File: src/rtl/pwm_fade_scheduler.sv
// Multi-channel LED fade sequencer: shared PWM timebase, per-channel ramp state,
// and one add/compare unit time-shared across channels by a scan FSM.
module pwm_fade_scheduler #(
    parameter int NUM_CH     = 4,
    parameter int CH_W       = 2,
    parameter int PERIOD_MAX = 245
) (
    input  logic                clk,
    input  logic                reset,
    input  logic                cmd_valid,
    output logic                cmd_ready,
    input  logic [CH_W-1:0]     cmd_ch,
    input  logic [7:0]          cmd_target,
    input  logic [7:0]          cmd_step,
    output logic [8*NUM_CH-1:0] threshold_bus,
    output logic [NUM_CH-1:0]   busy,
    output logic                period_wrap
);

    localparam int CNT_W = $clog2(PERIOD_MAX + 1);
    localparam int IDX_W = (NUM_CH > 1) ? $clog2(NUM_CH) : 1;

    typedef enum logic [0:0] {
        IDLE = 1'b0,
        SCAN = 1'b1
    } state_t;

    logic [CNT_W-1:0]    count_r;
    logic                wrap_r;
    state_t              state_r;
    state_t              state_next_s;
    logic [IDX_W-1:0]    idx_r;
    logic [IDX_W-1:0]    idx_next_s;
    logic                scan_en_s;
    logic                ready_r;
    logic                accept_s;
    logic [7:0]          upd_s;
    logic [7:0]          cur_r  [NUM_CH];
    logic [7:0]          tgt_r  [NUM_CH];
    logic [7:0]          step_r [NUM_CH];
    logic [8*NUM_CH-1:0] thr_r;

    // One ramp step toward the target using 9-bit intermediates so neither
    // direction can wrap around the 8-bit range.
    function automatic logic [7:0] ramp_next(input logic [7:0] cur,
                                             input logic [7:0] tgt,
                                             input logic [7:0] step);
        logic [8:0] sum;
        logic [8:0] diff;
        logic [7:0] res;
        sum  = {1'b0, cur} + {1'b0, step};
        diff = {1'b0, cur} - {1'b0, step};
        if (step == 8'd0) begin
            res = tgt;
        end else if (cur < tgt) begin
            res = (sum >= {1'b0, tgt}) ? tgt : sum[7:0];
        end else if (cur > tgt) begin
            res = (diff[8] || (diff[7:0] <= tgt)) ? tgt : diff[7:0];
        end else begin
            res = cur;
        end
        return res;
    endfunction

    assign accept_s      = cmd_valid & ready_r;
    assign upd_s         = ramp_next(cur_r[idx_r], tgt_r[idx_r], step_r[idx_r]);
    assign cmd_ready     = ready_r;
    assign threshold_bus = thr_r;
    assign period_wrap   = wrap_r;

    for (genvar g = 0; g < NUM_CH; g++) begin : g_busy
        assign busy[g] = (cur_r[g] != tgt_r[g]);
    end

    // Period counter; the wrap flag is precomputed so it is registered yet aligned with count==PERIOD_MAX.
    always_ff @(posedge clk) begin
        if (!reset) begin
            count_r <= {CNT_W{1'b0}};
            wrap_r  <= 1'b0;
        end else begin
            count_r <= (count_r == CNT_W'(PERIOD_MAX)) ? {CNT_W{1'b0}} : count_r + CNT_W'(1);
            wrap_r  <= (count_r == CNT_W'(PERIOD_MAX - 1));
        end
    end

    // Scan FSM next-state: one channel per clock after each period wrap.
    always_comb begin
        state_next_s = state_r;
        idx_next_s   = idx_r;
        scan_en_s    = 1'b0;
        case (state_r)
            IDLE: begin
                if (wrap_r) begin
                    state_next_s = SCAN;
                    idx_next_s   = {IDX_W{1'b0}};
                end else begin
                    state_next_s = IDLE;
                end
            end
            SCAN: begin
                scan_en_s = 1'b1;
                if (idx_r == IDX_W'(NUM_CH - 1)) begin
                    state_next_s = IDLE;
                    idx_next_s   = {IDX_W{1'b0}};
                end else begin
                    idx_next_s = idx_r + IDX_W'(1);
                end
            end
            default: begin
                state_next_s = IDLE;
                idx_next_s   = {IDX_W{1'b0}};
            end
        endcase
    end

    // FSM state register; ready is registered from the next state so it is low for exactly the scan.
    always_ff @(posedge clk) begin
        if (!reset) begin
            state_r <= IDLE;
            idx_r   <= {IDX_W{1'b0}};
            ready_r <= 1'b0;
        end else begin
            state_r <= state_next_s;
            idx_r   <= idx_next_s;
            ready_r <= (state_next_s == IDLE);
        end
    end

    // Channel state: command writes, scan updates, and the period-boundary threshold load.
    always_ff @(posedge clk) begin
        if (!reset) begin
            thr_r <= {(8*NUM_CH){1'b0}};
            for (int i = 0; i < NUM_CH; i++) begin
                cur_r[i]  <= 8'd0;
                tgt_r[i]  <= 8'd0;
                step_r[i] <= 8'd0;
            end
        end else begin
            for (int i = 0; i < NUM_CH; i++) begin
                if (wrap_r) begin
                    thr_r[8*i +: 8] <= cur_r[i];
                end
                // Out-of-range channel indices match no entry and are dropped.
                if (accept_s && (cmd_ch == CH_W'(i))) begin
                    tgt_r[i]  <= cmd_target;
                    step_r[i] <= cmd_step;
                end
                if (scan_en_s && (idx_r == IDX_W'(i))) begin
                    cur_r[i] <= upd_s;
                end
            end
        end
    end

endmodule

File: config.mk
export PLATFORM = ihp-sg13g2
export DESIGN_NAME = pwm_fade_scheduler
export DESIGN_NICKNAME = d
export VERILOG_FILES = /design/src/rtl/pwm_fade_scheduler.sv
export SDC_FILE = /design/constraint.sdc
export NUM_CORES = 1
export LEC_CHECK = 0
export ABC_CLOCK_PERIOD_IN_PS = 8600
export BUFFER_PORTS_ARGS = -buffer_cell sg13g2_buf_2
export CORE_ASPECT_RATIO = 1.2
export CORE_MARGIN = 24
export CORE_UTILIZATION = 60
export CTS_CLUSTER_SIZE = 5
export DETAILED_ROUTE_END_ITERATION = 8
export PLACE_DENSITY = 0.81
export REMOVE_ABC_BUFFERS = 1
export SETUP_SLACK_MARGIN = 0.05
export SLEW_MARGIN = 20
export SYNTH_ARGS = -nofsm -noshare
export SYNTH_HDL_FRONTEND = slang
export SYNTH_SLANG_ARGS = --single-unit
File: constraint.sdc
create_clock -name clk -period 8.6 [get_ports clk]
set_clock_uncertainty 0.2 [all_clocks]
set_input_delay 0.86 -clock clk [delete_from_list [all_inputs] [get_ports clk]]
set_output_delay 0.86 -clock clk [all_outputs]
set_load 0.01 [all_outputs]
==> out/metrics.cfg, run 1 <==
[yosys]
yosysSeqAreaShare_pct = 44.8
ys_seq_elements = 143
synthFlopType = dfrbpq_1
synthesis.area_um2 = 15600
synth_top_area_share_pct = 44.8
avgSynthCellArea_um2 = 15.6
synth_largest_area_cell = dfrbpq_1
synth_cell_types = 35
yosysWarnings = 1
netlist_top_cells_area = dfrbpq_1 (45%), nand2_1 (8.3%), o21ai_1 (6.7%)
netlist_instances = 1003

[timing]
tightest_slew_ns = 0.580
rsz0062_at_grt = no
setup_viol_count_final = 0
slew_headroom_pct = 76.9
period_share_pct = 48.4
report.final.slew_viol_count = 0
fin_tns_setup_ns = 0
clock.fmax_ghz = 0.240
hold_viol = 0
period_minus_slack_ns = 4.16
hold_ws_ns = 0.0875
fanout_violations = 1
fin_ws_ns = 4.44

[clock_network]
clkTransAtPathRegs_ns = 0.03
cts_root_buffer = buf_8
clockBufferDepth = 3
cts_buffers = 49
cts_setup_buffers = 0
tritoncts = built
clock_latency_ns = 0.37
cts_sinks = 143
cts_hold_repair.buffers = 0
cts-resized-gates = 0
cts.htree.levels = 5

[die]
dieArea_um2 = 43900
chipWidth_um = 195
core_area_um2 = 25500
fp.dieH_um = 225
tap_cells = 0
start_util_pct = 61.2
core.rowCount = 46
pin_count = 59

[flow_run]
cap_violations = 0

[place]
globalplace.congestion = 0.509
dp_hpwl_um = 25300
portBuffers = 58
place_area_um2 = 17000
dp_worst_setup_slack_ns = 4.57

[global_routing]
overflow = 0
use_metal3_pct = 14.5
grt_pass1_wl_um = 51200
track_usage_pct = 9.87
grt_pass1_vias = 7603
busiest_layer = Metal2
antenna_found_initial = 0
grt_max_degree = 17
grt_use_metal2_pct = 25.9
use_metal4_pct = 0.441

[worst_setup_path]
cp_max_fo = 8
rr_worst_depth = 17
cp.arrival_ns = 4.19
crit_required_ns = 8.62
path_class = reg -> reg
end_kind = flop
cp-start-kind = flop

[power_and_ir_drop]
max-vdd-ir-drop_mv = 0.906
p_leak_nw = 548
p_per_area_nw_per_um2 = 96.8

[routing]
post_drt_wl_per_cell_um = 26.0
drc_errors = 0
vias = 7822
drt_iter0_markers = 614
routed_via_density = 6.22
antenna_left = 0
wl_um = 32700
dr.pass1.iters = 5

[finish]
drive_above_1_share_pct = 8.90
design_area_um2 = 18600
final_cell_mix = nand2_1 (179), dfrbpq_1 (143), tiehi (143), o21ai_1 (115), buf_1 (71)
diodes = 0
areaGrowthSynthToFinish_pct = 18.8
nets = 1266
final_common_cell = nand2_1

[hold_path]
hold_depth = 2
hold_class = reg -> reg

[status]
status = finished with violations
violations = fanout limit

==> flip-flops by register name, indices dropped and copies added, names as in the netlist, named ones only <==
register	flops
count_r	8
cur_r	32
cmd_ready	1
tgt_r	32
period_wrap	1
state_r	1
threshold_bus	32
idx_r	2
step_r	32
==> cell families after synthesis <==
logic type / Yosys count / share of synthesized area [%]
AND/OR/NAND/NOR: 425 / 22.9
flip-flops: 143 / 44.8
other: 1 / 0.0465
AO/OA/AOI/OAI: 227 / 14.3
XOR/XNOR: 58 / 5.39
buffers and inverters: 119 / 5.97
multiplexers: 30 / 6.55
==> where the power goes <==
part           switching, W  total (W)  internal (W)
Combinational     0.0000560  0.0000838     0.0000277
Sequential       0.00000406   0.000915      0.000910
Clock              0.000242   0.000799      0.000556
==> metal layers <==
layer / vias to the layer above / wire length, um
Metal1: 3923 / -
Metal2: 3524 / 16800
Metal3: 371 / 13500
Metal4: 4 / 2270
Metal5: - / 39
==> cells in the mapped netlist, types with 2 or more instances <==
cell type,n
xor2_1,40
nand3_1,39
inv_1,39
and2_1,17
buf_1,58
nand2_1,179
and4_1,2
buf_2,12
a22oi_1,11
mux2_1,6
nor4_1,16
nand2b_1,47
buf_8,5
a21o_1,18
or2_1,11
nand4_1,10
mux4_1,24
o21ai_1,115
nor3_1,16
nor2b_1,17
a21oi_1,66
nand3b_1,5
xnor2_1,18
dfrbpq_1,143
buf_4,5
a221oi_1,16
nor2_1,51
or3_1,2
and3_1,9
==> final timing paths <==
kind                                    from  slack [ns]                    endpoint
hold / removal    step_r[3][7]$_SDFFCE_PN0P_        0.09  step_r[3][7]$_SDFFCE_PN0P_
setup reg to reg                        flop        4.44   cur_r[1][4]$_SDFFCE_PN0P_
setup / recovery                        flop        4.44   cur_r[1][4]$_SDFFCE_PN0P_
hold reg to reg   step_r[3][7]$_SDFFCE_PN0P_        0.09  step_r[3][7]$_SDFFCE_PN0P_
==> critical path, stage by stage (launching register included) <==
cell	delay, ns
dfrbpq_1	0.26
buf_1	0.25
buf_1	0.28
mux4_1	0.26
buf_1	0.14
nor2b_2	0.15
o21ai_1	0.25
a21oi_2	0.14
a221oi_1	0.34
nor2_2	0.12
o21ai_1	0.27
and3_2	0.23
nand3_1	0.08
and4_1	0.16
buf_1	0.18
mux2_1	0.16
a221oi_1	0.39
a21oi_1	0.15
==> stage by stage <==
step	util (%)	power, W	std cells
floorplan	-	0.000972	1065
detailed placement	66.5	0.00100	1194
finish	72.7	0.00180	1258
global placement	66.5	0.00100	1194
global route	72.7	0.00184	1258
CTS	72.7	0.00180	1258
==> layout make-up <==
| type | count | area (um2) |
|---|---|---|
| Timing Repair Buffer | 129 | 1040 |
| Multi-Input combinational cell | 740 | 7680 |
| Clock buffer | 49 | 1500 |
| Fill cell | 1153 | 6980 |
| Tie cell | 143 | 1040 |
| Clock inverter | 15 | 81.6 |
| Inverter | 39 | 212 |
| Sequential cell | 143 | 7010 |
No activity file was read; power rests on OpenSTA's default activity.
==> run 2, diff against run 1 <==
ABC_CLOCK_PERIOD_IN_PS = 3990   (was 8600)
clock period = 3.99 ns   (was 8.6 ns; I/O delays follow)
==> out/metrics.cfg, run 2 (synthesis gave the netlist of run 1 again) <==
[status]
status = finished with violations
violations = fanout limit

[timing]
fanout_violations = 1  ; unchanged
fin_tns_setup_ns = 0  ; unchanged
period_share_pct = 90.5  ; +42 points
slew_headroom_pct = 82.2  ; +5.3 points
report.final.slew_viol_count = 0  ; unchanged
rsz0062_at_grt = no
period_minus_slack_ns = 3.61  ; -0.556 ns
hold_viol = 0  ; unchanged
hold_ws_ns = 0.0162  ; -0.0713 ns
setup_viol_count_final = 0  ; unchanged
tightest_slew_ns = 0.447  ; -0.133 ns
clock.fmax_ghz = 0.277  ; +15%

[worst_setup_path]
cp-start-kind = flop
worst_path_max_delay_cell = dfrbpq_1
path_class = reg -> reg
cp_max_fo = 8  ; unchanged
end_kind = flop
crit_chain = buf_4 -> mux4_1 -> nor2b_2 -> o21ai_1 -> a21oi_2 -> a221oi_1 -> or2_1 -> a221oi_1 -> and2_1 -> a22oi_1 -> and4_1 -> buf_1 -> o21ai_1 -> a221oi_1 -> buf_2 -> a21oi_1
crit_required_ns = 4.01  ; -4.61 ns
max_stage_delay_ns = 0.38  ; about the same
cp.arrival_ns = 3.63  ; -0.56 ns
cp_common_cell = a221oi_1

[finish]
seqCellArea_um2 = 7010  ; unchanged
final_common_cell = nand2_1
fill_cells = 1172  ; +1.6%
areaGrowthSynthToFinish_pct = 19.9
nets = 1279  ; +1.0%
final_cell_mix = nand2_1 (179), dfrbpq_1 (143), tiehi (143), o21ai_1 (115), buf_1 (74)
multi_input_area_um2 = 7680  ; unchanged
diodes = 0  ; unchanged
drive_above_1_share_pct = 9.13  ; +0.22 points

[clock_network]
clkTransAtPathRegs_ns = 0.03  ; about the same
cts_sinks = 143  ; unchanged
cts_root_buffer = buf_8
cts.htree.levels = 5  ; unchanged
tritoncts = built
cts-resized-gates = 0  ; unchanged
clock_latency_ns = 0.37  ; about the same
cts_buffers = 49  ; unchanged
clockBufferDepth = 3  ; unchanged

[die]
chipWidth_um = 195  ; unchanged
pin_count = 59  ; unchanged
dieArea_um2 = 43900  ; unchanged
tap_cells = 0  ; unchanged
fp.dieH_um = 225  ; unchanged
start_util_pct = 61.2  ; unchanged
core.rowCount = 46  ; unchanged
core_area_um2 = 25500  ; unchanged

[power_and_ir_drop]
p_per_area_nw_per_um2 = 208  ; +110%
max-vdd-ir-drop_mv = 2.42  ; +170%
p_leak_nw = 532  ; -2.9%

[global_routing]
antenna_found_initial = 0  ; unchanged
grt_pass1_vias = 7778  ; +2.3%
grt_max_degree = 17  ; unchanged
grt_pass1_wl_um = 52800  ; +3.2%
overflow = 0  ; unchanged
track_usage_pct = 10.3  ; +0.41 points

[hold_path]
hold_class = in -> reg

[routing]
wl_um = 33800  ; +3.6%
antenna_left = 0  ; unchanged
dr.pass1.iters = 7  ; +2
drc_errors = 0  ; unchanged
drt_iter0_markers = 604  ; -1.6%
vias = 7973  ; +1.9%
post_drt_wl_per_cell_um = 26.6  ; +2.5%
routed_via_density = 6.27  ; +0.89%

[flow_run]
cap_violations = 0  ; unchanged

[place]
globalplace.congestion = 0.544  ; +7.0%
dp_hpwl_um = 25600  ; +1.0%
portBuffers = 58  ; unchanged

[run 2: critical path, delay by kind of cell (launching register included)]
family | cells | cell delay (ns)
buffers and inverters | 3 | 0.58
AO/OA/AOI/OAI | 8 | 1.29
flip-flops | 1 | 0.38
AND/OR/NAND/NOR | 4 | 0.76
multiplexers | 1 | 0.24
[run 2: worst paths after layout]
| path | from | slack (ns) | endpoint | cells after the start |
|---|---|---|---|---|
| setup reg to reg | flop | 0.38 | cur_r[1][3]$_SDFFCE_PN0P_ | 16 |
| setup / recovery | flop | 0.38 | cur_r[1][3]$_SDFFCE_PN0P_ | 16 |
| hold / removal | cmd_step[5] | 0.02 | step_r[0][5]$_SDFFCE_PN0P_ | 3 |
| hold reg to reg | step_r[3][1]$_SDFFCE_PN0P_ | 0.09 | step_r[3][1]$_SDFFCE_PN0P_ | 2 |
[run 2: where the power goes]
group / switching (W) / internal, W
clock network: 0.000536 / 0.00120
logic: 0.000124 / 0.0000639
registers: 0.00000875 / 0.00196
[run 2: through the flow]
stage	power (W)	setup slack (ns)	cell area, um2	std cells	utilization [%]
after CTS	0.00389	0.380	18700	1270	73.3
after detailed placement	0.00216	0.420	17000	1200	66.7
final	0.00389	0.381	18700	1271	73.4
after global placement	0.00216	0.568	17000	1200	66.7
after global routing	0.00399	0.136	18700	1271	73.4
after floorplan	0.00210	0.405	15900	1065	-
[run 2: metal layers]
| metal | GRT usage, % | wire (um) | up-vias |
|---|---|---|---|
| Metal1 | - | - | 3951 |
| Metal2 | 27.1 | 17700 | 3652 |
| Metal3 | 14.7 | 13700 | 355 |
| Metal4 | 0.891 | 2410 | 15 |
| Metal5 | 0 | 89 | - |
[run 2: layout make-up]
cell class	instances	area share [%]
Timing Repair Buffer	142	6.50
Multi-Input combinational cell	740	41.0
Tie cell	143	5.54
Sequential cell	143	37.4
Clock inverter	15	0.436
Clock buffer	49	8.03
Inverter	39	1.13
[run 2: timing repair]
action | 4_1_cts | 5_1_grt
setup buffers | 0 | 1
setup endpoints to repair | 0 | 3
endpoints found under the hold margin | 15 | 0
hold buffers | 6 | 0
==> run 3, diff against run 2 <==
CTS_BUF_LIST = sg13g2_buf_8   (was unset)
GPL_TIMING_DRIVEN = 0   (was unset)
==> out/metrics.cfg, run 3 (synthesis gave the netlist of run 1 again) <==
[timing]
fin_tns_setup_ns = 0  ; unchanged
fin_ws_ns = 0.302  ; -0.0789 ns
slew_headroom_pct = 78.4  ; -3.8 points
period_share_pct = 92.4  ; +2.0 points
fanout_violations = 1  ; unchanged
hold_viol = 0  ; unchanged
tightest_slew_ns = 0.541  ; +0.0946 ns
setup_viol_count_final = 0  ; unchanged
period_minus_slack_ns = 3.69  ; +0.0789 ns
clock.fmax_ghz = 0.271  ; -2.1%
rsz0062_at_grt = no
report.final.slew_viol_count = 0  ; unchanged

[worst_setup_path]
worst_path_max_delay_cell = dfrbpq_1
crit_chain = buf_4 -> buf_4 -> mux4_1 -> buf_1 -> nor2b_1 -> o21ai_1 -> buf_1 -> a21o_1 -> a22oi_1 -> nand4_1 -> nor4_1 -> a21oi_1 -> a22oi_1 -> and4_1 -> buf_1 -> buf_2 -> mux2_1 -> a221oi_1 -> buf_2 -> o21ai_1
path_class = reg -> reg
cp_common_cell = buf_1
max_stage_delay_ns = 0.27  ; -0.11 ns
crit_required_ns = 3.97  ; -0.04 ns
cp-start-kind = flop
ff2ff_setup_slack_ns = 0.30  ; -0.08 ns
end_kind = flop
r2r_end = cur_r[0][0]$_SDFFCE_PN0P_
cp.arrival_ns = 3.67  ; +0.04 ns
cp_max_fo = 8  ; unchanged
crit_end = cur_r[0][0]$_SDFFCE_PN0P_
rr_worst_depth = 20  ; +4

[finish]
multi_input_area_um2 = 7680  ; unchanged
final_cell_mix = nand2_1 (179), dfrbpq_1 (143), tiehi (143), o21ai_1 (115), buf_1 (89)
seqCellArea_um2 = 7010  ; unchanged
drive_above_1_share_pct = 9.70  ; +0.57 points
nets = 1297  ; +1.4%
final_common_cell = nand2_1
diodes = 0  ; unchanged
areaGrowthSynthToFinish_pct = 18.3
design_area_um2 = 18500  ; -1.4%
fill_cells = 1204  ; +2.7%

[routing]
vias = 8017  ; +0.55%
routed_via_density = 6.22  ; -0.85%
drc_errors = 0  ; unchanged
drt_iter0_markers = 747  ; +24%
wl_metal2_um = 17400  ; -1.3%
wl_um = 34300  ; +1.3%
wl_metal4_um = 2450  ; +2.0%
post_drt_wl_per_cell_um = 26.6  ; about the same
wl_metal3_um = 14400  ; +4.9%
antenna_left = 0  ; unchanged
dr.pass1.iters = 5  ; -2

[place]
dp_hpwl_um = 25900  ; +1.5%
portBuffers = 58  ; unchanged
place_area_um2 = 17100  ; +0.23%
globalplace.congestion = 0.501  ; -8.0%
dp_worst_setup_slack_ns = -0.318  ; -0.738 ns

[clock_network]
clock_latency_ns = 0.31  ; -0.06 ns
cts_hold_repair.buffers = 0  ; -6
clkTransAtPathRegs_ns = 0.02  ; about the same
cts_sinks = 143  ; unchanged
cts_root_buffer = buf_8
clockBufferDepth = 3  ; unchanged
cts.htree.levels = 5  ; unchanged
cts_buffers = 49  ; unchanged
tritoncts = built

[power_and_ir_drop]
p_leak_nw = 537  ; +0.83%
max-vdd-ir-drop_mv = 4.48  ; +85%
p_per_area_nw_per_um2 = 193  ; -7.3%
power_w = 0.00356  ; -8.6%

[flow_run]
cap_violations = 0  ; unchanged

[die]
core.rowCount = 46  ; unchanged
pin_count = 59  ; unchanged
start_util_pct = 61.2  ; unchanged
dieArea_um2 = 43900  ; unchanged
fp.dieH_um = 225  ; unchanged
chipWidth_um = 195  ; unchanged
tap_cells = 0  ; unchanged
core_area_um2 = 25500  ; unchanged

[global_routing]
antenna_found_initial = 0  ; unchanged
overflow = 0  ; unchanged
track_usage_pct = 10.2  ; -0.048 points
grt_max_degree = 17  ; unchanged
grt_pass1_wl_um = 52400  ; -0.75%
grt_pass1_vias = 7711  ; -0.86%

[hold_path]
hold_depth = 3  ; unchanged
hold_class = in -> reg

[status]
violations = fanout limit
status = finished with violations

-- run 3: cell count changes in the layout (fill, tap and decap cells not counted), sizes merged --
cell | before | now
dlygate4sd3 | 6 | 0
buf | 185 | 209
-- run 3: cell type report --
type / count / share of cell area [%]
Clock buffer: 49 / 6.25
Clock inverter: 15 / 0.442
Inverter: 39 / 1.15
Multi-Input combinational cell: 740 / 41.5
Sequential cell: 143 / 37.9
Tie cell: 143 / 5.61
Timing Repair Buffer: 160 / 7.10
-- run 3: timing repair --
action | 4_1_cts | 5_1_grt
pin swaps | 5 | 3
gates resized for setup | 4 | 6
endpoints found under the setup margin | 24 | 27
setup buffers | 5 | 11
-- run 3: how the worst min path moves through the flow --
stage                                  to  slack, ns                       start
4_1_cts        step_r[1][4]$_SDFFCE_PN0P_       0.05                 cmd_step[4]
3_3_place_gp   step_r[3][7]$_SDFFCE_PN0P_       0.08  step_r[3][7]$_SDFFCE_PN0P_
5_1_grt         tgt_r[0][1]$_SDFFCE_PN0P_       0.02               cmd_target[1]
6_report       step_r[0][4]$_SDFFCE_PN0P_       0.07                 cmd_step[4]
2_1_floorplan  step_r[3][0]$_SDFFCE_PN0P_       0.07  step_r[3][0]$_SDFFCE_PN0P_
3_5_place_dp   step_r[3][7]$_SDFFCE_PN0P_       0.08  step_r[3][7]$_SDFFCE_PN0P_
-- run 3: report_power, final --
part,switching [W],total (W),internal (W)
registers,0.00000769,0.00197,0.00196
logic,0.000128,0.000194,0.0000657
clock network,0.000488,0.00140,0.000909
-- run 3: critical path, delay by kind of cell, from the launching register on --
kind | cells | cell delay (ns)
AO/OA/AOI/OAI | 7 | 0.90
buffers and inverters | 7 | 1.15
flip-flops | 1 | 0.27
multiplexers | 2 | 0.45
AND/OR/NAND/NOR | 4 | 0.59
-- run 3: stage by stage --
stage               utilization (%)  cells  hold WS [ns]
global placement               64.5   1123        0.0763
global route                   72.4   1289        0.0241
detailed placement             66.9   1209        0.0837
finish                         72.4   1289        0.0725
floorplan                         -   1065        0.0659
CTS                            72.0   1278        0.0503
-- run 3: layer usage --
metal | vias to the layer above | global-route usage [%] | share of wire, %
Metal3 | 360 | 15.1 | 42
Metal1 | 3992 | - | -
Metal5 | - | 0 | 0.12
Metal4 | 7 | 0.571 | 7.2
Metal2 | 3658 | 26.6 | 51
